### src/rtl/hazard_pkg.sv
// Shared encodings for the pipeline hazard controller: Tuse/Tnew values,
// forward-select codes for the D and E stages, and mult/div start codes.
package hazard_pkg;

    localparam logic [1:0] TUSE_D    = 2'd0;
    localparam logic [1:0] TUSE_E    = 2'd1;
    localparam logic [1:0] TUSE_M    = 2'd2;
    localparam logic [1:0] TUSE_NONE = 2'd3;

    localparam logic [1:0] TNEW_NOW  = 2'd0;

    localparam logic [1:0] FWD_D_RF  = 2'd0;
    localparam logic [1:0] FWD_D_E   = 2'd1;
    localparam logic [1:0] FWD_D_M   = 2'd2;
    localparam logic [1:0] FWD_D_W   = 2'd3;

    localparam logic [1:0] FWD_E_IDEX = 2'd0;
    localparam logic [1:0] FWD_E_M    = 2'd1;
    localparam logic [1:0] FWD_E_W    = 2'd2;

    localparam logic [1:0] MD_NONE = 2'b00;
    localparam logic [1:0] MD_MULT = 2'b01;
    localparam logic [1:0] MD_DIV  = 2'b10;

    typedef enum logic {
        MD_IDLE = 1'b0,
        MD_BUSY = 1'b1
    } md_state_e;

    // A stage blocks lower-priority sources once its wa matches, even if not ready.
    function automatic logic [1:0] d_fwd_sel(
        input logic [4:0] src,
        input logic [4:0] e_wa, input logic [1:0] e_tnew,
        input logic [4:0] m_wa, input logic [1:0] m_tnew,
        input logic [4:0] w_wa
    );
        logic [1:0] sel;
        sel = FWD_D_RF;
        if (e_wa != 5'd0 && src == e_wa)
            sel = (e_tnew == TNEW_NOW) ? FWD_D_E : FWD_D_RF;
        else if (m_wa != 5'd0 && src == m_wa)
            sel = (m_tnew == TNEW_NOW) ? FWD_D_M : FWD_D_RF;
        else if (w_wa != 5'd0 && src == w_wa)
            sel = FWD_D_W;
        return sel;
    endfunction

    function automatic logic [1:0] e_fwd_sel(
        input logic [4:0] src,
        input logic [4:0] m_wa, input logic [1:0] m_tnew,
        input logic [4:0] w_wa
    );
        logic [1:0] sel;
        sel = FWD_E_IDEX;
        if (m_wa != 5'd0 && src == m_wa)
            sel = (m_tnew == TNEW_NOW) ? FWD_E_M : FWD_E_IDEX;
        else if (w_wa != 5'd0 && src == w_wa)
            sel = FWD_E_W;
        return sel;
    endfunction

    function automatic logic src_stall(
        input logic [4:0] src, input logic [1:0] tuse,
        input logic [4:0] e_wa, input logic [1:0] e_tnew,
        input logic [4:0] m_wa, input logic [1:0] m_tnew
    );
        return (src != 5'd0) && (tuse != TUSE_NONE) &&
               ((src == e_wa && tuse < e_tnew) || (src == m_wa && tuse < m_tnew));
    endfunction

endpackage

### src/rtl/md_busy_timer.sv
// Tracks the multi-cycle mult/div unit: a start seen while idle loads the
// matching latency, and md_busy_o stays high for exactly that many cycles.
module md_busy_timer
    import hazard_pkg::*;
#(
    parameter int MULT_CYC = 5,
    parameter int DIV_CYC  = 10
) (
    input  logic       clk,
    input  logic       rst_n,
    input  logic [1:0] md_start_i,
    output logic       md_busy_o,
    output logic       state_o
);

    localparam int MAX_CYC = (MULT_CYC > DIV_CYC) ? MULT_CYC : DIV_CYC;
    localparam int CW      = $clog2(MAX_CYC + 1);

    md_state_e      state_q;
    logic [CW-1:0]  count_q;
    logic           busy_q;

    // Starts arriving while BUSY are dropped; the reserved code acts as none.
    always_ff @(posedge clk or negedge rst_n) begin
        if (!rst_n) begin
            state_q <= MD_IDLE;
            count_q <= '0;
            busy_q  <= 1'b0;
        end else begin
            case (state_q)
                MD_IDLE: begin
                    if (md_start_i == MD_MULT) begin
                        state_q <= MD_BUSY;
                        count_q <= CW'(MULT_CYC);
                        busy_q  <= 1'b1;
                    end else if (md_start_i == MD_DIV) begin
                        state_q <= MD_BUSY;
                        count_q <= CW'(DIV_CYC);
                        busy_q  <= 1'b1;
                    end
                end
                MD_BUSY: begin
                    if (count_q == CW'(1)) begin
                        state_q <= MD_IDLE;
                        count_q <= '0;
                        busy_q  <= 1'b0;
                    end else begin
                        count_q <= count_q - CW'(1);
                    end
                end
                default: begin
                    state_q <= MD_IDLE;
                    count_q <= '0;
                    busy_q  <= 1'b0;
                end
            endcase
        end
    end

    assign md_busy_o = busy_q;
    assign state_o   = state_q;

endmodule

### src/rtl/hazard_ctrl.sv
// Five-stage MIPS hazard controller: D-stage stall decision, D/E operand
// forward selects, mult/div busy tracking and a saturating stall counter.
module hazard_ctrl
    import hazard_pkg::*;
#(
    parameter int MULT_CYC = 5,
    parameter int DIV_CYC  = 10,
    parameter int CNT_W    = 16
) (
    input  logic             clk,
    input  logic             rst_n,
    input  logic [4:0]       d_rs,
    input  logic [4:0]       d_rt,
    input  logic [1:0]       d_rs_tuse,
    input  logic [1:0]       d_rt_tuse,
    input  logic             d_md,
    input  logic [4:0]       e_rs,
    input  logic [4:0]       e_rt,
    input  logic [4:0]       e_wa,
    input  logic [4:0]       m_wa,
    input  logic [4:0]       w_wa,
    input  logic [1:0]       e_tnew,
    input  logic [1:0]       m_tnew,
    input  logic [1:0]       e_md_start,
    output logic             pc_en,
    output logic             fd_en,
    output logic             de_clr,
    output logic [1:0]       fwd_d_rs,
    output logic [1:0]       fwd_d_rt,
    output logic [1:0]       fwd_e_rs,
    output logic [1:0]       fwd_e_rt,
    output logic             md_busy,
    output logic [CNT_W-1:0] stall_cnt
);

    logic             md_state;
    logic             data_stall;
    logic             md_stall;
    logic             stall;
    logic [CNT_W-1:0] stall_cnt_q;
    logic [CNT_W-1:0] stall_cnt_d;

    md_busy_timer #(
        .MULT_CYC (MULT_CYC),
        .DIV_CYC  (DIV_CYC)
    ) u_md_timer (
        .clk        (clk),
        .rst_n      (rst_n),
        .md_start_i (e_md_start),
        .md_busy_o  (md_busy),
        .state_o    (md_state)
    );

    always_comb begin
        data_stall = src_stall(d_rs, d_rs_tuse, e_wa, e_tnew, m_wa, m_tnew) ||
                     src_stall(d_rt, d_rt_tuse, e_wa, e_tnew, m_wa, m_tnew);
        // A start in E this cycle counts as busy even before the timer reacts.
        md_stall   = d_md && (md_busy || e_md_start == MD_MULT || e_md_start == MD_DIV);
        stall      = data_stall || md_stall;
        pc_en      = !stall;
        fd_en      = !stall;
        de_clr     = stall;
        fwd_d_rs   = d_fwd_sel(d_rs, e_wa, e_tnew, m_wa, m_tnew, w_wa);
        fwd_d_rt   = d_fwd_sel(d_rt, e_wa, e_tnew, m_wa, m_tnew, w_wa);
        fwd_e_rs   = e_fwd_sel(e_rs, m_wa, m_tnew, w_wa);
        fwd_e_rt   = e_fwd_sel(e_rt, m_wa, m_tnew, w_wa);
    end

    always_comb begin
        stall_cnt_d = stall_cnt_q;
        if (stall && stall_cnt_q != {CNT_W{1'b1}})
            stall_cnt_d = stall_cnt_q + CNT_W'(1);
    end

    always_ff @(posedge clk or negedge rst_n) begin
        if (!rst_n) stall_cnt_q <= '0;
        else        stall_cnt_q <= stall_cnt_d;
    end

    assign stall_cnt = stall_cnt_q;

endmodule

### config.mk
export PLATFORM = asap7
export DESIGN_NAME = hazard_ctrl
export DESIGN_NICKNAME = d
export VERILOG_FILES = /design/src/rtl/hazard_pkg.sv /design/src/rtl/md_busy_timer.sv /design/src/rtl/hazard_ctrl.sv
export SDC_FILE = /design/constraint.sdc
export NUM_CORES = 1
export LEC_CHECK = 0
export BUFFER_PORTS_ARGS = -buffer_cell BUFx2_ASAP7_75t_R
export CORE_ASPECT_RATIO = 0.5
export CORE_UTILIZATION = 50
export CORNER = BC
export CTS_BUF_LIST = BUFx4_ASAP7_75t_R BUFx8_ASAP7_75t_R
export DETAILED_ROUTE_END_ITERATION = 10
export GPL_TIMING_DRIVEN = 1
export PLACE_DENSITY = 0.84
export SLEW_MARGIN = 20
export SYNTH_ARGS = -nofsm -noshare
export SYNTH_HDL_FRONTEND = slang
export SYNTH_SLANG_ARGS = --single-unit
### constraint.sdc
# times in ps, capacitances in fF
create_clock -name clk -period 790 [get_ports clk]
set_input_delay 39.5 -clock clk [delete_from_list [all_inputs] [get_ports clk]]
set_output_delay 39.5 -clock clk [all_outputs]
set_load 1 [all_outputs]
### asap7_excerpts/config.mk
# Excerpt of asap7/config.mk
# A value set with ?= is a default, which the design's own settings replace.
export DONT_USE_CELLS          = *x1p*_ASAP7* *xp*_ASAP7*
export DONT_USE_CELLS          += SDF* ICG*
export PLACE_DENSITY ?= 0.60
export MIN_ROUTING_LAYER       ?= M2
export MIN_CLK_ROUTING_LAYER   ?= M4
export MAX_ROUTING_LAYER       ?= M7
### asap7_excerpts/tech.lef
# Excerpt of asap7/lef/asap7_tech_1x_201209.lef
LAYER M2
  TYPE ROUTING ;
  DIRECTION HORIZONTAL ;
  WIDTH 0.018 ;
  PITCH 0.045 0.036 ;
END M2
LAYER M3
  TYPE ROUTING ;
  DIRECTION VERTICAL ;
  PITCH 0.036 ;
  WIDTH 0.018 ;
END M3
LAYER M4
  TYPE ROUTING ;
  DIRECTION HORIZONTAL ;
  PITCH 0.048 ;
  WIDTH 0.024 ;
END M4
LAYER M5
  TYPE ROUTING ;
  DIRECTION VERTICAL ;
  PITCH 0.048 ;
  WIDTH 0.024 ;
END M5
LAYER M6
  TYPE ROUTING ;
  DIRECTION HORIZONTAL ;
  PITCH 0.064 ;
  WIDTH 0.032 ;
END M6
LAYER M7
  TYPE ROUTING ;
  DIRECTION VERTICAL ;
  PITCH 0.064 ;
  WIDTH 0.032 ;
  TYPE ROUTING ;
  DIRECTION VERTICAL ;
END M7
# Excerpt of asap7/lef/asap7sc7p5t_28_R_1x_220121a.lef
SITE asap7sc7p5t
  CLASS CORE ;
  SIZE 0.054 BY 0.270 ;
END asap7sc7p5t
### asap7_excerpts/setRC.tcl
# Excerpt of asap7/setRC.tcl
# kohm/um and fF/um, for estimates until the routed wires are extracted.
set_layer_rc -layer M2 -resistance 4.62311E-02 -capacitance 1.84542E-01
set_layer_rc -layer M3 -resistance 3.63251E-02 -capacitance 1.53955E-01
set_layer_rc -layer M4 -resistance 2.03083E-02 -capacitance 1.89434E-01
set_layer_rc -layer M5 -resistance 1.93005E-02 -capacitance 1.71593E-01
set_layer_rc -layer M6 -resistance 1.18619E-02 -capacitance 1.76146E-01
set_layer_rc -layer M7 -resistance 1.25311E-02 -capacitance 1.47030E-01
set_wire_rc -signal -resistance 3.23151E-02 -capacitance 1.73323E-01
set_wire_rc -clock -resistance 5.13971E-02 -capacitance 1.44549E-01
### asap7_excerpts/cells.lib
/* Parts of the Liberty data used for synthesis and timing (excerpt, values as in the source).
   Cells: for some kinds of gate, the type with the most total area after synthesis of the first
   run. Some cells of the worst setup path after synthesis of the first run are included. Delay
   tables are given for some arcs of that path. Units and nominal conditions, the same in each file,
   are given once. Other cells, attributes and tables are omitted. */
/* asap7/lib/NLDM/asap7sc7p5t_INVBUF_RVT_FF_nldm_220122.lib.gz */
library (asap7sc7p5t_INVBUF_RVT_FF_nldm_211120) {
  delay_model : table_lookup;
  capacitive_load_unit (1,ff);
  leakage_power_unit : "1pW";
  time_unit : "1ps";
  voltage_unit : "1V";
  nom_temperature : 0;
  nom_voltage : 0.77;
  operating_conditions (PVT_0P77V_0C) {
    process : 1;
    temperature : 0;
    voltage : 0.77;
  }
  lu_table_template (delay_template_7x7_x1) {
    variable_1 : input_net_transition;
    variable_2 : total_output_net_capacitance;
  }
  cell (BUFx6f_ASAP7_75t_R) {
    area : 0.1458;
    pin (Y) {
      direction : output;
      function : "A";
      timing () {
        related_pin : "A";
        timing_sense : positive_unate;
        timing_type : combinational;
        cell_fall (delay_template_7x7_x1) {
          index_1 ("5, 10, 20, 40, 80, 160, 320");
          index_2 ("2.88, 5.76, 11.52, 23.04, 46.08, 92.16, 184.32");
          values ( \
            "11.6621, 13.293, 16.0337, 20.8956, 30.1405, 48.369, 84.7359", \
            "13.3651, 14.9841, 17.745, 22.5971, 31.841, 50.0699, 86.4332", \
            "16.4406, 18.0847, 20.795, 25.6444, 34.9128, 53.1437, 89.5148", \
            "20.8547, 22.59, 25.426, 30.38, 39.6808, 57.9089, 94.2168", \
            "27.0463, 28.9333, 31.9833, 37.1106, 46.4456, 64.7215, 101.006", \
            "35.7222, 37.8226, 41.1084, 46.4533, 55.8543, 74.0139, 110.301", \
            "48.2373, 50.5824, 54.2681, 60.1279, 69.7688, 87.9994, 124.265" \
          );
        }
      }
    }
    pin (A) {
      direction : input;
      capacitance : 1.33316;
    }
  }
}
/* asap7/lib/NLDM/asap7sc7p5t_SIMPLE_RVT_FF_nldm_211120.lib.gz */
library (asap7sc7p5t_SIMPLE_RVT_FF_nldm_250407) {
  lu_table_template (delay_template_7x7) {
    variable_1 : input_net_transition;
    variable_2 : total_output_net_capacitance;
  }
  cell (AND4x1_ASAP7_75t_R) {
    area : 0.10206;
    cell_leakage_power : 60.849;
    leakage_power () {
      value : 60.849;
    }
    pin (Y) {
      direction : output;
      function : "(A * B * C * D)";
    }
    pin (A) {
      direction : input;
      capacitance : 0.65759;
    }
    pin (B) {
      direction : input;
      capacitance : 0.613859;
    }
    pin (C) {
      direction : input;
      capacitance : 0.612111;
    }
    pin (D) {
      direction : input;
      capacitance : 0.630056;
    }
  }
  cell (OR5x1_ASAP7_75t_R) {
    area : 0.11664;
    pin (Y) {
      direction : output;
      function : "(A) + (B) + (C) + (D) + (E)";
      timing () {
        related_pin : "B";
        timing_sense : positive_unate;
        timing_type : combinational;
        cell_fall (delay_template_7x7) {
          index_1 ("5, 10, 20, 40, 80, 160, 320");
          index_2 ("0.72, 1.44, 2.88, 5.76, 11.52, 23.04, 46.08");
          values ( \
            "27.619, 30.7983, 35.9428, 44.4365, 59.1657, 86.4458, 139.865", \
            "28.5754, 31.7457, 36.8997, 45.3924, 60.125, 87.4072, 140.828", \
            "30.6456, 33.8186, 38.9584, 47.469, 62.2066, 89.4968, 142.914", \
            "34.6986, 37.9151, 43.0967, 51.6327, 66.4131, 93.7311, 147.138", \
            "40.9411, 44.2135, 49.5397, 58.2588, 73.3213, 100.796, 154.209", \
            "51.028, 54.4637, 59.9284, 68.7626, 83.8118, 111.597, 165.28", \
            "67.393, 71.1619, 77.0051, 86.16, 101.471, 129.184, 182.915" \
          );
        }
      }
    }
    pin (A) {
      direction : input;
      capacitance : 0.56734;
    }
    pin (B) {
      direction : input;
      capacitance : 0.522478;
    }
    pin (C) {
      direction : input;
      capacitance : 0.520474;
    }
    pin (D) {
      direction : input;
      capacitance : 0.52088;
    }
    pin (E) {
      direction : input;
      capacitance : 0.561649;
    }
  }
  cell (XNOR2x2_ASAP7_75t_R) {
    area : 0.16038;
    cell_leakage_power : 154.365;
    leakage_power () {
      value : 154.365;
    }
    pin (Y) {
      direction : output;
      function : "(A * B) + (!A * !B)";
    }
    pin (A) {
      direction : input;
      capacitance : 1.08224;
    }
    pin (B) {
      direction : input;
      capacitance : 1.01434;
    }
  }
}
/* asap7/lib/NLDM/asap7sc7p5t_SEQ_RVT_FF_nldm_220123.lib */
library (asap7sc7p5t_SEQ_RVT_FF_nldm_220123) {
  lu_table_template (delay_template_7x7) {
    variable_1 : input_net_transition;
    variable_2 : total_output_net_capacitance;
  }
  cell (DFFASRHQNx1_ASAP7_75t_R) {
    area : 0.37908;
    leakage_power () {
      value : 190.671;
    }
    pin (QN) {
      direction : output;
      function : "IQN";
      timing () {
        related_pin : "CLK";
        timing_sense : non_unate;
        timing_type : rising_edge;
        cell_fall (delay_template_7x7) {
          index_1 ("5, 10, 20, 40, 80, 160, 320");
          index_2 ("0.72, 1.44, 2.88, 5.76, 11.52, 23.04, 46.08");
          values ( \
            "36.5224, 40.4407, 46.7566, 56.3899, 71.9257, 99.6584, 153.253", \
            "38.0546, 41.9779, 48.2945, 57.9249, 73.4601, 101.169, 154.744", \
            "40.8568, 44.7739, 51.0991, 60.73, 76.2625, 103.966, 157.508", \
            "45.0069, 48.9207, 55.2367, 64.8754, 80.4174, 108.155, 161.747", \
            "50.5199, 54.4289, 60.7485, 70.3828, 85.9414, 113.695, 167.257", \
            "57.7569, 61.6462, 67.9493, 77.5765, 93.1119, 120.851, 174.49", \
            "66.8251, 70.6945, 76.9778, 86.5942, 102.135, 129.85, 183.41" \
          );
        }
      }
    }
    pin (CLK) {
      direction : input;
      capacitance : 0.503152;
    }
    pin (D) {
      direction : input;
      capacitance : 0.623429;
    }
    pin (RESETN) {
      direction : input;
      capacitance : 0.802909;
    }
    pin (SETN) {
      direction : input;
      capacitance : 1.16446;
    }
    ff (IQN,IQNN) {
      clear : "!SETN";
      clocked_on : "CLK";
      next_state : "!D";
      preset : "!RESETN";
    }
  }
}
Yosys cells after proc, flatten, opt, wreduce, memory -nomap -nowiden
Index checks and enable logic that the tools add are counted.
Widths: inputs -> output; s select.
{"block": "word_totals", "ff_bits": 22, "input_bits": 48}
{"block": "op_classes", "addsub": 2, "magnitude_cmp": 4, "n_eq_ne": 18, "mux": 25, "bitwise_logic": 1, "n_reduce_logical": 35}
{"cell": "$eq 5x5->1", "count": 10}
{"cell": "$reduce_bool 5->1", "count": 5}
{"cell": "$mux 2", "count": 11}
{"cell": "$logic_and 1x1->1", "count": 20}
{"cell": "$add 16x1->16 const B", "count": 1}
{"cell": "$ne 16x16->1 const B", "count": 1}
{"cell": "$mux 4", "count": 3}
{"cell": "$lt 2x2->1", "count": 4}
{"cell": "$mux 1", "count": 8}
{"cell": "$pmux 4 s2", "count": 1}
{"cell": "$logic_or 1x1->1", "count": 6}
{"cell": "$ne 2x2->1 const B", "count": 3}
{"cell": "$eq 4x1->1 const B", "count": 1}
{"cell": "$logic_not 2->1", "count": 2}
{"cell": "$pmux 1 s2", "count": 2}
{"cell": "$sub 4x1->4 const B", "count": 1}
{"cell": "$ne 3x3->1 const B", "count": 1}
{"cell": "$eq 2x1->1 const B", "count": 1}
{"cell": "$eq 2x2->1 const B", "count": 1}
{"cell": "$reduce_and 2->1", "count": 1}
{"cell": "$logic_not 1->1", "count": 1}
{"cell": "$not 1->1", "count": 1}

Logic depth before layout (Yosys ltp)
Gate-level depths: netlist of the first run.
{"block": "depth", "word_depth": 7, "ltp_mapped": 9, "mapped_depth_nobuf": 7}

Cells and area by module
From an unflattened synthesis of the first run, not the netlist that was laid out.
{"block": "hier_totals", "cells_unflattened": 235, "hier_area_um2": 32.747}
{"module": "hazard_ctrl", "n_inst": 1, "cells_per_inst": 199, "area_each_um2": 27.075, "seq_area_each_um2": 6.065}
{"module": "md_busy_timer", "n_inst": 1, "cells_per_inst": 36, "area_each_um2": 5.672, "seq_area_each_um2": 2.274}

Worst setup path before layout of the first run
No wires, ideal clock.
{"block": "synth_timing", "path_kind": "register -> register", "from": "register stall_cnt_q[1], in the netlist stall_cnt[1]", "to": "register stall_cnt_q[1], in the netlist stall_cnt[1]", "setup_ps": 15.5, "arrival_time_ps": 256.9, "t_required_ps": 774.5, "path_slack_ps": 517.6, "path_stages_with_launch": 9, "path_buffers": 1, "path_cell_list": "DFFASRHQNx1 -> OR5x1 -> OR4x1 -> OR5x1 -> OR4x1 -> OR2x6 -> BUFx6f -> AND3x2 -> XNOR2x1"}
{"block": "synth_via", "elab_chain_cells": 2, "elab_cells_between_ends": 3, "classes_between": "add/sub: 1; eq/ne: 1; reduce/logical: 1"}
{"item": "start, declared", "line_no": "hazard_ctrl.sv:40", "source": "logic [CNT_W-1:0] stall_cnt_q;"}
{"item": "start signal, assigned", "line_no": "hazard_ctrl.sv:77", "source": "else stall_cnt_q <= stall_cnt_d;"}
{"item": "parallel branches: the longest is 2 deep, another holds $add 16x1->16"}
Parallel ways; which one is timed is not known.
A chain may end at the register's enable or synchronous reset.

Final worst setup path of the first run
{"block": "layout_timing", "from": "input d_rt[4]", "to": "output fd_en"}
{"block": "layout_via", "elab_chain_cells": 7, "elab_cells_between_ends": 11, "classes_between": "eq/ne: 2; reduce/logical: 9"}
{"item": "start, declared", "line_no": "hazard_ctrl.sv:13", "source": "input logic [4:0] d_rt,"}
{"item": "$eq 5x5->1", "line_no": "hazard_pkg.sv:68", "source": "((src == e_wa && tuse < e_tnew) || (src == m_wa && tuse < m_tnew));"}
{"item": "$logic_and 1x1->1", "line_no": "hazard_pkg.sv:68"}
{"item": "$logic_or 1x1->1", "line_no": "hazard_pkg.sv:68"}
{"item": "$logic_and 1x1->1 *", "line_no": "hazard_pkg.sv:67", "source": "return (src != 5'd0) && (tuse != TUSE_NONE) &&"}
{"item": "$logic_or 1x1->1 *", "line_no": "hazard_ctrl.sv:55", "source": "data_stall = src_stall(d_rs, d_rs_tuse, e_wa, e_tnew, m_wa, m_tnew) ||"}
{"item": "$logic_or 1x1->1 *", "line_no": "hazard_ctrl.sv:59", "source": "stall = data_stall || md_stall;"}
{"item": "$logic_not 1->1 *", "line_no": "hazard_ctrl.sv:61", "source": "fd_en = !stall;"}
{"item": "end, declared", "line_no": "hazard_ctrl.sv:26", "source": "output logic fd_en,"}
Mark *: on every way between the ends. The rest lies on a longest branch, timed or not.

Use of the excerpt's cells after synthesis of the first run
{"lib_cell": "XNOR2x2", "count": 58, "total_area_um2": 9.302}
{"lib_cell": "DFFASRHQNx1", "count": 22, "total_area_um2": 8.340}
{"lib_cell": "AND4x1", "count": 17, "total_area_um2": 1.735}
{"lib_cell": "OR5x1", "count": 7, "total_area_um2": 0.816}
{"lib_cell": "BUFx6f", "count": 1, "total_area_um2": 0.146}
{"lib_cell": "types not in the excerpt (23)", "count": 121, "total_area_um2": 10.687}
{"lib_cell": "total", "count": 226, "total_area_um2": 31.026}

Slew, load and delay along the worst setup path after synthesis of the first run
No wires, ideal clock.
{"block": "synth_path_start", "path_kind": "register -> register", "launch_clock_arrival_ps": 0.0}
{"lib_cell": "DFFASRHQNx1", "arc": "CLK -> QN", "edges": "rise -> fall", "in_slew_ps": 0.0, "fanout": 5, "load_fF": 4.60, "arc_delay_ps": 51.0, "out_arrival_ps": 51.0}
{"lib_cell": "OR5x1", "arc": "B -> Y", "edges": "fall -> fall", "in_slew_ps": 35.0, "fanout": 2, "load_fF": 1.73, "arc_delay_ps": 37.9, "out_arrival_ps": 88.9}
{"lib_cell": "OR4x1", "arc": "D -> Y", "edges": "fall -> fall", "in_slew_ps": 17.2, "fanout": 3, "load_fF": 1.89, "arc_delay_ps": 31.7, "out_arrival_ps": 120.6}
{"lib_cell": "OR5x1", "arc": "E -> Y", "edges": "fall -> fall", "in_slew_ps": 16.2, "fanout": 3, "load_fF": 1.96, "arc_delay_ps": 38.3, "out_arrival_ps": 158.9}
{"lib_cell": "OR4x1", "arc": "D -> Y", "edges": "fall -> fall", "in_slew_ps": 18.1, "fanout": 3, "load_fF": 2.65, "arc_delay_ps": 34.3, "out_arrival_ps": 193.2}
{"lib_cell": "OR2x6", "arc": "B -> Y", "edges": "fall -> fall", "in_slew_ps": 19.9, "fanout": 6, "load_fF": 4.42, "arc_delay_ps": 23.0, "out_arrival_ps": 216.2}
{"lib_cell": "BUFx6f", "arc": "A -> Y", "edges": "fall -> fall", "in_slew_ps": 9.9, "fanout": 10, "load_fF": 7.17, "arc_delay_ps": 15.6, "out_arrival_ps": 231.8}
{"lib_cell": "AND3x2", "arc": "C -> Y", "edges": "fall -> fall", "in_slew_ps": 9.5, "fanout": 2, "load_fF": 2.79, "arc_delay_ps": 16.7, "out_arrival_ps": 248.5}
{"lib_cell": "XNOR2x1", "arc": "B -> Y", "edges": "fall -> rise", "in_slew_ps": 9.9, "fanout": 1, "load_fF": 0.62, "arc_delay_ps": 8.4, "out_arrival_ps": 256.9}
{"block": "synth_capture", "arrival_time_ps": 256.9, "t_required_ps": 774.5, "path_slack_ps": 517.6}

==> flow_summary.ini, run 1 <==
[logic_synthesis]
fraction_of_the_yosys_area_taken_by_sequential_cells = 0.269
synth-seq-cells = 22
synth.cell_area_sq_um = 31.0
yosysTopAreaCellShare = 0.300
async_flop_share = 1.00
synth_cells = 226
most_repeated_cell_in_the_gate_level_netlist_after_synthesis = XNOR2x2
synth_top_cells_by_area = XNOR2x2 (30%), DFFASRHQNx1 (27%), AND4x1 (5.6%)
synth_flop_cell = DFFASRHQNx1
synth.avg_cell_area_sq_um = 0.137
synth.largest_area_cell = XNOR2x2
synth_cell_types = 28
yosysWarningCount = 1
synthTopCellsByCount = XNOR2x2 (58), INVx1 (34), DFFASRHQNx1 (22), AND4x1 (17), AND3x1 (13)

[grt]
global_route.usage.total = 0.0770
grt_start_max_net_pins = 23
grt_overflow_total = 0
grt_pass1_vias = 2278
grt_first_pass_wirelength_um = 1020

[finish]
fin_cells = 361
multi_input_area_sq_um = 20.7
final-seq-area_sq_um = 8.34
layout-drive-gt1-share = 0.502
num-fill-cells = 317
insertedDiodeCount = 0
final_net_count = 370
area.growth.synth_to_final_pct = 24.5

[routing]
via_per_inst = 6.48
m4_wirelength_um = 69
m2Wirelength_um = 229
routed.top_layer = M5
iteration_0_drc_markers = 56
wirelength_um = 615
detailroute.wirelength.m3_um = 287
dr.pass1.iters = 2
detail_route.wl_per_cell_um = 1.70
antenna_left = 0
drt_drc_violations_left = 0
vias = 2339

[power_and_ir_drop]
power.ir.vdd_worst_v = 0.00390
power_leakage_nw = 25.2
power.total_mw = 0.256
pwr_dens_mw_per_mm2 = 6640

[floorplan]
placementRows = 20
design.portCount = 76
design.core.area_sq_um = 59.8
die_w_um = 13.1
die_h_um = 7.57
floorplan.die_area_sq_um = 99.5
starting_density = 0.519

[sta]
post-route-min-period_ps = 285
post-route-period-util = 0.361
slew_at_the_pin_closest_to_its_max_slew_limit_ps = 95.5
final_max_slew_viol_count = 0
fin_worst_skew_ps = 1.88
fmaxAchievable_ghz = 3.51
postLayoutSetupSlackWorst_ps = 505
setup_viol = 0
slew_headroom = 0.702
setup_total_negative_slack_ps = 0
finalHoldViolCount = 0
rsz_0062_raised_after_global_routing = no

[setup_path]
crit_fanout = 18
critical_path_arrival_ps = 246
timing_worst_setup_path_type = primary input to output pin
r2r-start = stall_cnt[1]$_DFFE_PN0P_
critical_path.startpoint = d_rt[4]
path_buf_inv = 3
critPathRequiredTime_ps = 751
critical-path-top-cell-by-count = BUFx2
start_kind = primary input
worst_path_dominant_cell_family = compound AO/OA/AOI/OAI gates
critical-path-slowest-cell = AO221x1
crit_path_capture_type = output pin
critical_path.cell_chain = BUFx2 > XNOR2x2 > AND5x1 > OA211x2 > AO21x1 > AO221x1 > INVx1 > BUFx2
worst_path_largest_cell_delay_ps = 52

[placement]
dp_slack_ps = 505
placed_cells = 357
io_buffer_count = 75
gpl.final_weighted_congestion = 0.546
hpwlAfterDp_um = 531

[clock_network]
ctsRootBufferMaster = BUFx4
clock_sink_count = 22
max-clock-path-buffers = 2
tritoncts = done
post-cts-setup-buffer-count = 0
htreeDepth = 1
number_of_cts_inserted_buffers = 3
clkLatencyLatePin_ps = 39
clk_pin_slew_ps = 17
post_cts_resized = 0
hold_buffers_post_cts = 0

[status]
run_status = completed

[worst_hold_path]
holdCritPathClass = primary input to asynchronous set/reset pin

[run]
cap_viol_max_count = 0
layer usage:
metal,global-route usage,vias up
M2,0.168,1221
M4,0.0289,38
M1,-,922
M3,0.154,158
M5,0.0251,0
M7,0,-
M6,0,0
path summary, 6_finish.rpt:
check                                                    to  slack, ps  cells past startpoint
hold reg to reg                   stall_cnt[15]$_DFFE_PN0P_         41                      1
setup / recovery                                      fd_en        505                      8
setup reg to reg                  stall_cnt[13]$_DFFE_PN0P_        507                      7
min in group clk           u_md_timer.md_busy_o$_DFFE_PN0P_         34                      3
max in group asynchronous          stall_cnt[2]$_DFFE_PN0P_        768                      1
hold / removal                     stall_cnt[4]$_DFFE_PN0P_          7                      1
worst reg2reg max path, delay by kind of cell (launching register included):
| family | cells | stage delay, ps |
|---|---|---|
| AND/OR/NAND/NOR | 6 | 192 |
| flip-flops | 1 | 58 |
| XOR/XNOR | 1 | 20 |
state kept, by name (all words and copies together), names as in the netlist:
register / flops
u_md_timer.md_busy_o: 1
stall_cnt: 16
u_md_timer.count_q: 4
u_md_timer.state_o: 1
placed cells by master, fill, tap and decap left out, drive strengths merged:
| master | netlist | final |
|---|---|---|
| MAJ | 5 | 5 |
| XNOR2 | 66 | 66 |
| OAI21 | 1 | 1 |
| INV | 34 | 34 |
| AND4 | 17 | 17 |
| DFFASRHQN | 22 | 22 |
| AND3 | 14 | 14 |
| AND5 | 3 | 3 |
| OR5 | 7 | 7 |
| AND2 | 6 | 6 |
| BUF | 5 | 79 |
| AO221 | 1 | 1 |
| NOR2 | 4 | 4 |
| OA21 | 7 | 7 |
| AOI21 | 1 | 1 |
| AO21 | 7 | 7 |
| XOR2 | 1 | 1 |
| AO32 | 1 | 1 |
| OR2 | 1 | 1 |
| OA211 | 3 | 3 |
| AO22 | 3 | 3 |
| TIEHI | 1 | 22 |
| OR4 | 3 | 3 |
| OR3 | 4 | 4 |
| NAND2 | 9 | 9 |
layout make-up:
| type | instances | share of cell area |
|---|---|---|
| inverters | 34 | 0.0385 |
| repair buffers | 75 | 0.142 |
| flip-flops and latches | 22 | 0.216 |
| well taps | 40 | 0.0302 |
| clock buffers | 4 | 0.0125 |
| tie cells | 22 | 0.0249 |
| multi-input cells | 164 | 0.536 |
where the power goes:
group / switching (mW) / internal, mW / leakage, nW / total [mW]
sequential: 0.0270 / 0.0734 / 2.69 / 0.100
combinational: 0.0487 / 0.0802 / 22.1 / 0.129
clock: 0.0122 / 0.0148 / 0.381 / 0.0270
total: 0.0880 / 0.168 / 25.2 / 0.256
cells by family (layout without fill, tap and decap cells):
kind of cell | after synthesis | after routing | synth area share
simple gates | 68 | 68 | 0.214
xor+xnor | 67 | 67 | 0.350
buf+inv | 39 | 113 | 0.0620
compound gates | 24 | 24 | 0.0827
flops | 22 | 22 | 0.269
fa+ha+maj | 5 | 5 | 0.0211
other cells | 1 | 22 | 0.00141
through the flow:
stage	utilization	area, sq um	hold slack, ps
after CTS	0.646	38.6	8.83
after global routing	0.646	38.6	7.91
after global placement	0.638	38.1	40.4
after detailed placement	0.638	38.1	40.5
final	0.646	38.6	7.31
after floorplan	-	31.9	22.6
Power figures use the tool's default switching activity.
==> inputs of run 2 (changes only) <==
==> constraint.sdc (replaced) <==
# times in ps, capacitances in fF
create_clock -name clk -period 270 [get_ports clk]
set_input_delay 13.5 -clock clk [delete_from_list [all_inputs] [get_ports clk]]
set_output_delay 13.5 -clock clk [all_outputs]
set_load 1 [all_outputs]
==> run 2 against run 1 <==
Compared with the run above: setup slack got worse by 500 ps; first-iteration DRC count decreased by 21%; power rose to 3.0 times the previous value; die area stayed put; critical path type is now register to register; critical endpoint is now stall_cnt[13]$_DFFE_PN0P_; largest power group unchanged.
==> flow_summary.ini, run 2 (synthesis gave the netlist of run 1 again) <==
[status]
run_status = completed

[setup_path]
crit_path_capture_type = register
critPathRequiredTime_ps = 296
start_kind = register
crit-reg2reg-capture = stall_cnt[13]$_DFFE_PN0P_
timing_worst_setup_path_type = register to register
crit_fanout = 15
r2r-start = stall_cnt[4]$_DFFE_PN0P_
critical_path_arrival_ps = 286
rrSetupSlack_ps = 9
timing.reg2reg.worst_path_depth = 7

[finish]
insertedDiodeCount = 0
largest_reg_flops = 16
layout-drive-gt1-share = 0.514
final-seq-area_sq_um = 8.34
layout_commonest_cell = BUFx2
commonest_cells_after_routing_fill_and_taps_aside = BUFx2 (77), XNOR2x2 (58), INVx1 (34)
num-fill-cells = 294
multi_input_area_sq_um = 20.7
final_net_count = 379
area.growth.synth_to_final_pct = 26.4

[worst_hold_path]
holdCritPathClass = primary input to asynchronous set/reset pin

[sta]
final_max_slew_viol_count = 0
finalHoldViolCount = 0
slew_headroom = 0.773
rsz_0062_raised_after_global_routing = no
holdWs_ps = 2.50
post-route-min-period_ps = 261
fin_worst_skew_ps = 2.20
slew_at_the_pin_closest_to_its_max_slew_limit_ps = 72.5
setup_viol = 0
fmaxAchievable_ghz = 3.84
post-route-period-util = 0.965

[clock_network]
max-clock-path-buffers = 2
clkLatencyLatePin_ps = 39
ctsRootBufferMaster = BUFx4
clk_pin_slew_ps = 17
number_of_cts_inserted_buffers = 3
clock_sink_count = 22
tritoncts = done
htreeDepth = 1

[floorplan]
design.portCount = 76
die_h_um = 7.57
design.core.area_sq_um = 59.8
floorplan.die_area_sq_um = 99.5
starting_density = 0.519
placementRows = 20
die_w_um = 13.1

[grt]
global_route.usage.total = 0.0782
grt_start_max_net_pins = 23
grt_pass1_vias = 2401
grt_overflow_total = 0
grt_first_pass_wirelength_um = 1050

[run]
cap_viol_max_count = 0

[routing]
antenna_left = 0
wirelength_um = 633
iteration_0_drc_markers = 44
dr.pass1.iters = 3
detail_route.wl_per_cell_um = 1.72
via_per_inst = 6.62
vias = 2444
drt_drc_violations_left = 0

[power_and_ir_drop]
power.total_mw = 0.756
pwr_dens_mw_per_mm2 = 19300
power.ir.vdd_worst_v = 0.0140
power_leakage_nw = 25.6

[placement]
gpl.final_weighted_congestion = 0.535
io_buffer_count = 75
hpwlAfterDp_um = 540
run 2: changes by cell type in the layout (fill, tap and decap cells not counted), sizes merged:
cell / delta
BUF: +8
run 2: cell type report:
class | count | area share
clock buffers | 3 | 0.00781
inverters | 34 | 0.0379
multi-input cells | 164 | 0.528
flip-flops and latches | 22 | 0.213
well taps | 40 | 0.0298
tie cells | 22 | 0.0245
repair buffers | 84 | 0.159
run 2: worst max-delay path by stage:
stage / slack (ps) / startpoint / cells after the start / end
after floorplan: 1 / stall_cnt[1]$_DFFE_PN0P_ / 8 / stall_cnt[1]$_DFFE_PN0P_
after global placement: 3 / stall_cnt[4]$_DFFE_PN0P_ / 7 / stall_cnt[3]$_DFFE_PN0P_
after detailed placement: -0.5 / stall_cnt[4]$_DFFE_PN0P_ / 7 / stall_cnt[3]$_DFFE_PN0P_
after CTS: 5 / stall_cnt[4]$_DFFE_PN0P_ / 7 / stall_cnt[13]$_DFFE_PN0P_
after global routing: 5 / stall_cnt[4]$_DFFE_PN0P_ / 7 / stall_cnt[13]$_DFFE_PN0P_
final: 9 / stall_cnt[4]$_DFFE_PN0P_ / 7 / stall_cnt[13]$_DFFE_PN0P_
run 2: what timing repair did:
action / in CTS / in global routing
endpoints found under the hold margin: 22 / 0
hold buffers: 2 / 0
pin swaps: 0 / 2
cloned: 0 / 0
setup buffers: 1 / 1
gates resized for setup: 0 / 0
setup endpoints to repair: 5 / 3
run 2: through the flow:
step           area, sq um  setup WS, ps  instances   util  setup TNS (ps)
2_1_floorplan         31.9          1.44        247      -               0
3_3_place_gp          38.6          2.55        362  0.645               0
3_5_place_dp          38.6        -0.506        362  0.645           -1.44
4_1_cts               39.1          5.33        368  0.654               0
5_1_grt               39.2          5.38        369  0.656               0
6_report              39.2          9.33        369  0.656               0
run 2: critical path, cell delays in order, from the launching register on:
cell and delay, ps:
DFFASRHQNx1 44, OR5x1 39, OR4x1 32, OR5x1 34, OR4x1 34, OR2x6 27
AND4x1 16, XNOR2x2 20
run 2: routing by layer:
metal | track usage | share of wire | wire (um) | vias up
M1 | - | - | - | 939
M4 | 0.0269 | 0.11 | 71 | 39
M7 | 0 | 0 | 0 | -
M2 | 0.165 | 0.35 | 220 | 1296
M3 | 0.160 | 0.48 | 306 | 170
M5 | 0.0303 | 0.054 | 34 | 0
M6 | 0 | 0 | 0 | 0
run 2: where the power goes:
part	leakage [nW]	switching, mW	internal [mW]	total (mW)
registers	2.69	0.0672	0.215	0.282
logic	22.7	0.159	0.254	0.413
clock network	0.228	0.0342	0.0269	0.0610
==> inputs of run 3 (changes only) <==
--- a/config.mk
+++ b/config.mk
@@ -5,14 +5,16 @@
 export SDC_FILE = /design/constraint.sdc
 export NUM_CORES = 1
 export LEC_CHECK = 0
+export ABC_AREA = 1
 export BUFFER_PORTS_ARGS = -buffer_cell BUFx2_ASAP7_75t_R
+export CAP_MARGIN = 5
 export CORE_ASPECT_RATIO = 0.5
 export CORE_UTILIZATION = 50
 export CORNER = BC
 export CTS_BUF_LIST = BUFx4_ASAP7_75t_R BUFx8_ASAP7_75t_R
 export DETAILED_ROUTE_END_ITERATION = 10
 export GPL_TIMING_DRIVEN = 1
-export PLACE_DENSITY = 0.84
+export PLACE_DENSITY = 0.81
 export SLEW_MARGIN = 20
 export SYNTH_ARGS = -nofsm -noshare
 export SYNTH_HDL_FRONTEND = slang
==> run 3 against run 2 <==
Compared with the run above: final cell count increased by 20%; sequential power decreased by 33%; register-to-register slack improved by 25 ps; setup slack improved by 25 ps; via count increased by 13%; sequential share of layout area decreased by 3.8 points; wire length increased by 17%; critical endpoint is now stall_cnt[3]$_DFFE_PN0P_; largest power group unchanged.
==> flow_summary.ini, run 3 <==
[finish]
utilization = 0.609
layout_commonest_cell = BUFx2
largest_reg_flops = 16
area.growth.synth_to_final_pct = 19.0
num-fill-cells = 405
insertedDiodeCount = 0
final_design_area_no_fill_sq_um = 47.8
commonest_cells_after_routing_fill_and_taps_aside = BUFx2 (77), XOR2x2 (41), NAND2x1 (37)
final_net_count = 446
layout-drive-gt1-share = 0.510

[logic_synthesis]
synth_flop_cell = DFFASRHQNx1
synth-seq-cells = 22
fraction_of_the_yosys_area_taken_by_sequential_cells = 0.208
synth_top_cells_by_area = DFFASRHQNx1 (21%), XOR2x2 (16%), XNOR2x2 (10%)
yosysWarningCount = 1
synth.cell_area_sq_um = 40.2
synth.largest_area_cell = DFFASRHQNx1
synth_cells = 298
most_repeated_cell_in_the_gate_level_netlist_after_synthesis = XOR2x2
async_flop_share = 1.00
yosysTopAreaCellShare = 0.208
synthTopCellsByCount = XOR2x2 (41), NAND2x1 (37), INVx1 (29), XNOR2x2 (25)
synth_cell_types = 34
synth.avg_cell_area_sq_um = 0.135

[routing]
dr.pass1.iters = 3
antenna_left = 0
drt_drc_violations_left = 0
wirelength_um = 741
via_per_inst = 6.24
vias = 2756
iteration_0_drc_markers = 61
detail_route.wl_per_cell_um = 1.68

[floorplan]
design.portCount = 76
placementRows = 23
die_h_um = 8.34
floorplan.die_area_sq_um = 122
design.core.area_sq_um = 78.5
die_w_um = 14.7
starting_density = 0.512

[grt]
grt_first_pass_wirelength_um = 1240
global_route.usage.total = 0.0785
grt_start_max_net_pins = 23
grt_overflow_total = 0
grt_pass1_vias = 2780

[sta]
setup_viol = 0
fmaxAchievable_ghz = 4.25
setup_total_negative_slack_ps = 0
rsz_0062_raised_after_global_routing = no
final_max_slew_viol_count = 0
post-route-period-util = 0.872
slew_headroom = 0.778
finalHoldViolCount = 0
fin_worst_skew_ps = 2.34
post-route-min-period_ps = 235
slew_at_the_pin_closest_to_its_max_slew_limit_ps = 71.0

[placement]
dpl_cell_area_sq_um = 47.4
io_buffer_count = 75
gpl.final_weighted_congestion = 0.536
hpwlAfterDp_um = 641

[setup_path]
crit_path_capture_type = register
crit_fanout = 13
critical_path_arrival_ps = 271
start_kind = register
timing_worst_setup_path_type = register to register
critPathRequiredTime_ps = 306

[power_and_ir_drop]
pwr_dens_mw_per_mm2 = 13100
power.ir.vdd_worst_v = 0.00568
power_leakage_nw = 30.1

[clock_network]
clkLatencyLatePin_ps = 40
post-cts-setup-buffer-count = 0
number_of_cts_inserted_buffers = 3
clock_sink_count = 22
clk_pin_slew_ps = 18
htreeDepth = 1
ctsRootBufferMaster = BUFx4
tritoncts = done
max-clock-path-buffers = 2

[run]
cap_viol_max_count = 0

[worst_hold_path]
holdCritPathClass = primary input to asynchronous set/reset pin

[status]
run_status = completed
==> run 3: cell count changes in the layout (fill, tap and decap cells not counted), moves of 6 or more <==
cell,previous run,this run
XNOR2x1,8,1
INVx2,0,7
NOR3x1,0,6
AOI21x1,1,7
NAND2x2,0,22
OAI21x1,1,8
NOR2x1,4,19
NAND2x1,9,37
OR4x1,3,9
XNOR2x2,58,25
XOR2x2,1,41
AND4x1,17,2
==> run 3: path summary, 6_finish.rpt <==
kind / cells after the start / to / start / slack [ps]
min in group clk: 3 / u_md_timer.count_q[2]$_DFFE_PN0P_ / e_md_start[0] / 5
min: 3 / stall_cnt[13]$_DFFE_PN0P_ / rst_n / 4
max in group asynchronous: 3 / u_md_timer.count_q[3]$_DFFE_PN0P_ / rst_n / 249
max: 10 / stall_cnt[3]$_DFFE_PN0P_ / stall_cnt[0]$_DFFE_PN0P_ / 35
min reg2reg: 1 / stall_cnt[14]$_DFFE_PN0P_ / stall_cnt[14]$_DFFE_PN0P_ / 44
max reg2reg: 10 / stall_cnt[3]$_DFFE_PN0P_ / stall_cnt[0]$_DFFE_PN0P_ / 35
==> run 3: per-layer routing <==
metal / global-route usage / routed length, um / share of wire / vias to the layer above
M1: - / - / - / 1122
M4: 0.0414 / 87 / 0.12 / 39
M5: 0.0239 / 32 / 0.043 / 0
M7: 0 / 0 / 0 / -
M3: 0.158 / 348 / 0.47 / 131
M2: 0.159 / 273 / 0.37 / 1464
M6: 0 / 0 / 0 / 0
==> run 3: what timing repair did <==
| item | CTS | global route |
|---|---|---|
| gates resized for setup | 0 | 0 |
| hold buffers | 2 | 0 |
| setup endpoints to repair | 0 | 0 |
| endpoints found under the hold margin | 22 | 0 |
==> run 3: area by class of cell <==
class	count	area [sq um]	area share
Clock buffer	3	0.306	0.00640
Inverter	38	1.85	0.0387
Multi-Input combinational cell	232	29.2	0.611
Sequential cell	22	8.34	0.174
Tap cell	46	1.34	0.0280
Tie cell	22	0.962	0.0201
Timing Repair Buffer	79	5.79	0.121
==> run 3: stage by stage <==
step | power [mW] | setup WS, ps | hold WS, ps | cells
4_1_cts | 0.629 | 37.0 | 4.71 | 442
6_report | 0.627 | 34.5 | 3.89 | 442
3_5_place_dp | 0.567 | 39.4 | 25.1 | 437
2_1_floorplan | 0.492 | 49.7 | -3.40 | 319
5_1_grt | 0.651 | 23.5 | 5.38 | 442
3_3_place_gp | 0.563 | 46.3 | 25.3 | 437
==> run 3: cell families (layout without fill, tap and decap cells) <==
logic type | count (synthesis) | count (layout) | share of synthesized area
compound gates | 30 | 30 | 0.0835
xor+xnor | 68 | 68 | 0.272
fa+ha+maj | 2 | 2 | 0.00653
buf+inv | 43 | 120 | 0.0639
flops | 22 | 22 | 0.208
other cells | 1 | 22 | 0.00109
simple gates | 132 | 132 | 0.365
==> run 3: critical path, stage by stage, from the launching register on <==
cell and delay (ps):
DFFASRHQNx1 56, NOR2x2 18, NAND2x2 18, NOR3x2 21, NAND3x2 20, NOR2x2 12
NAND2x1 12, OAI21x1 9, BUFx3 32, NAND2x1 18, NAND2x1 8
==> run 3: power breakdown <==
part	total (mW)	internal, mW	switching (mW)
clock network	0.0638	0.0269	0.0368
logic	0.376	0.194	0.182
registers	0.188	0.148	0.0395
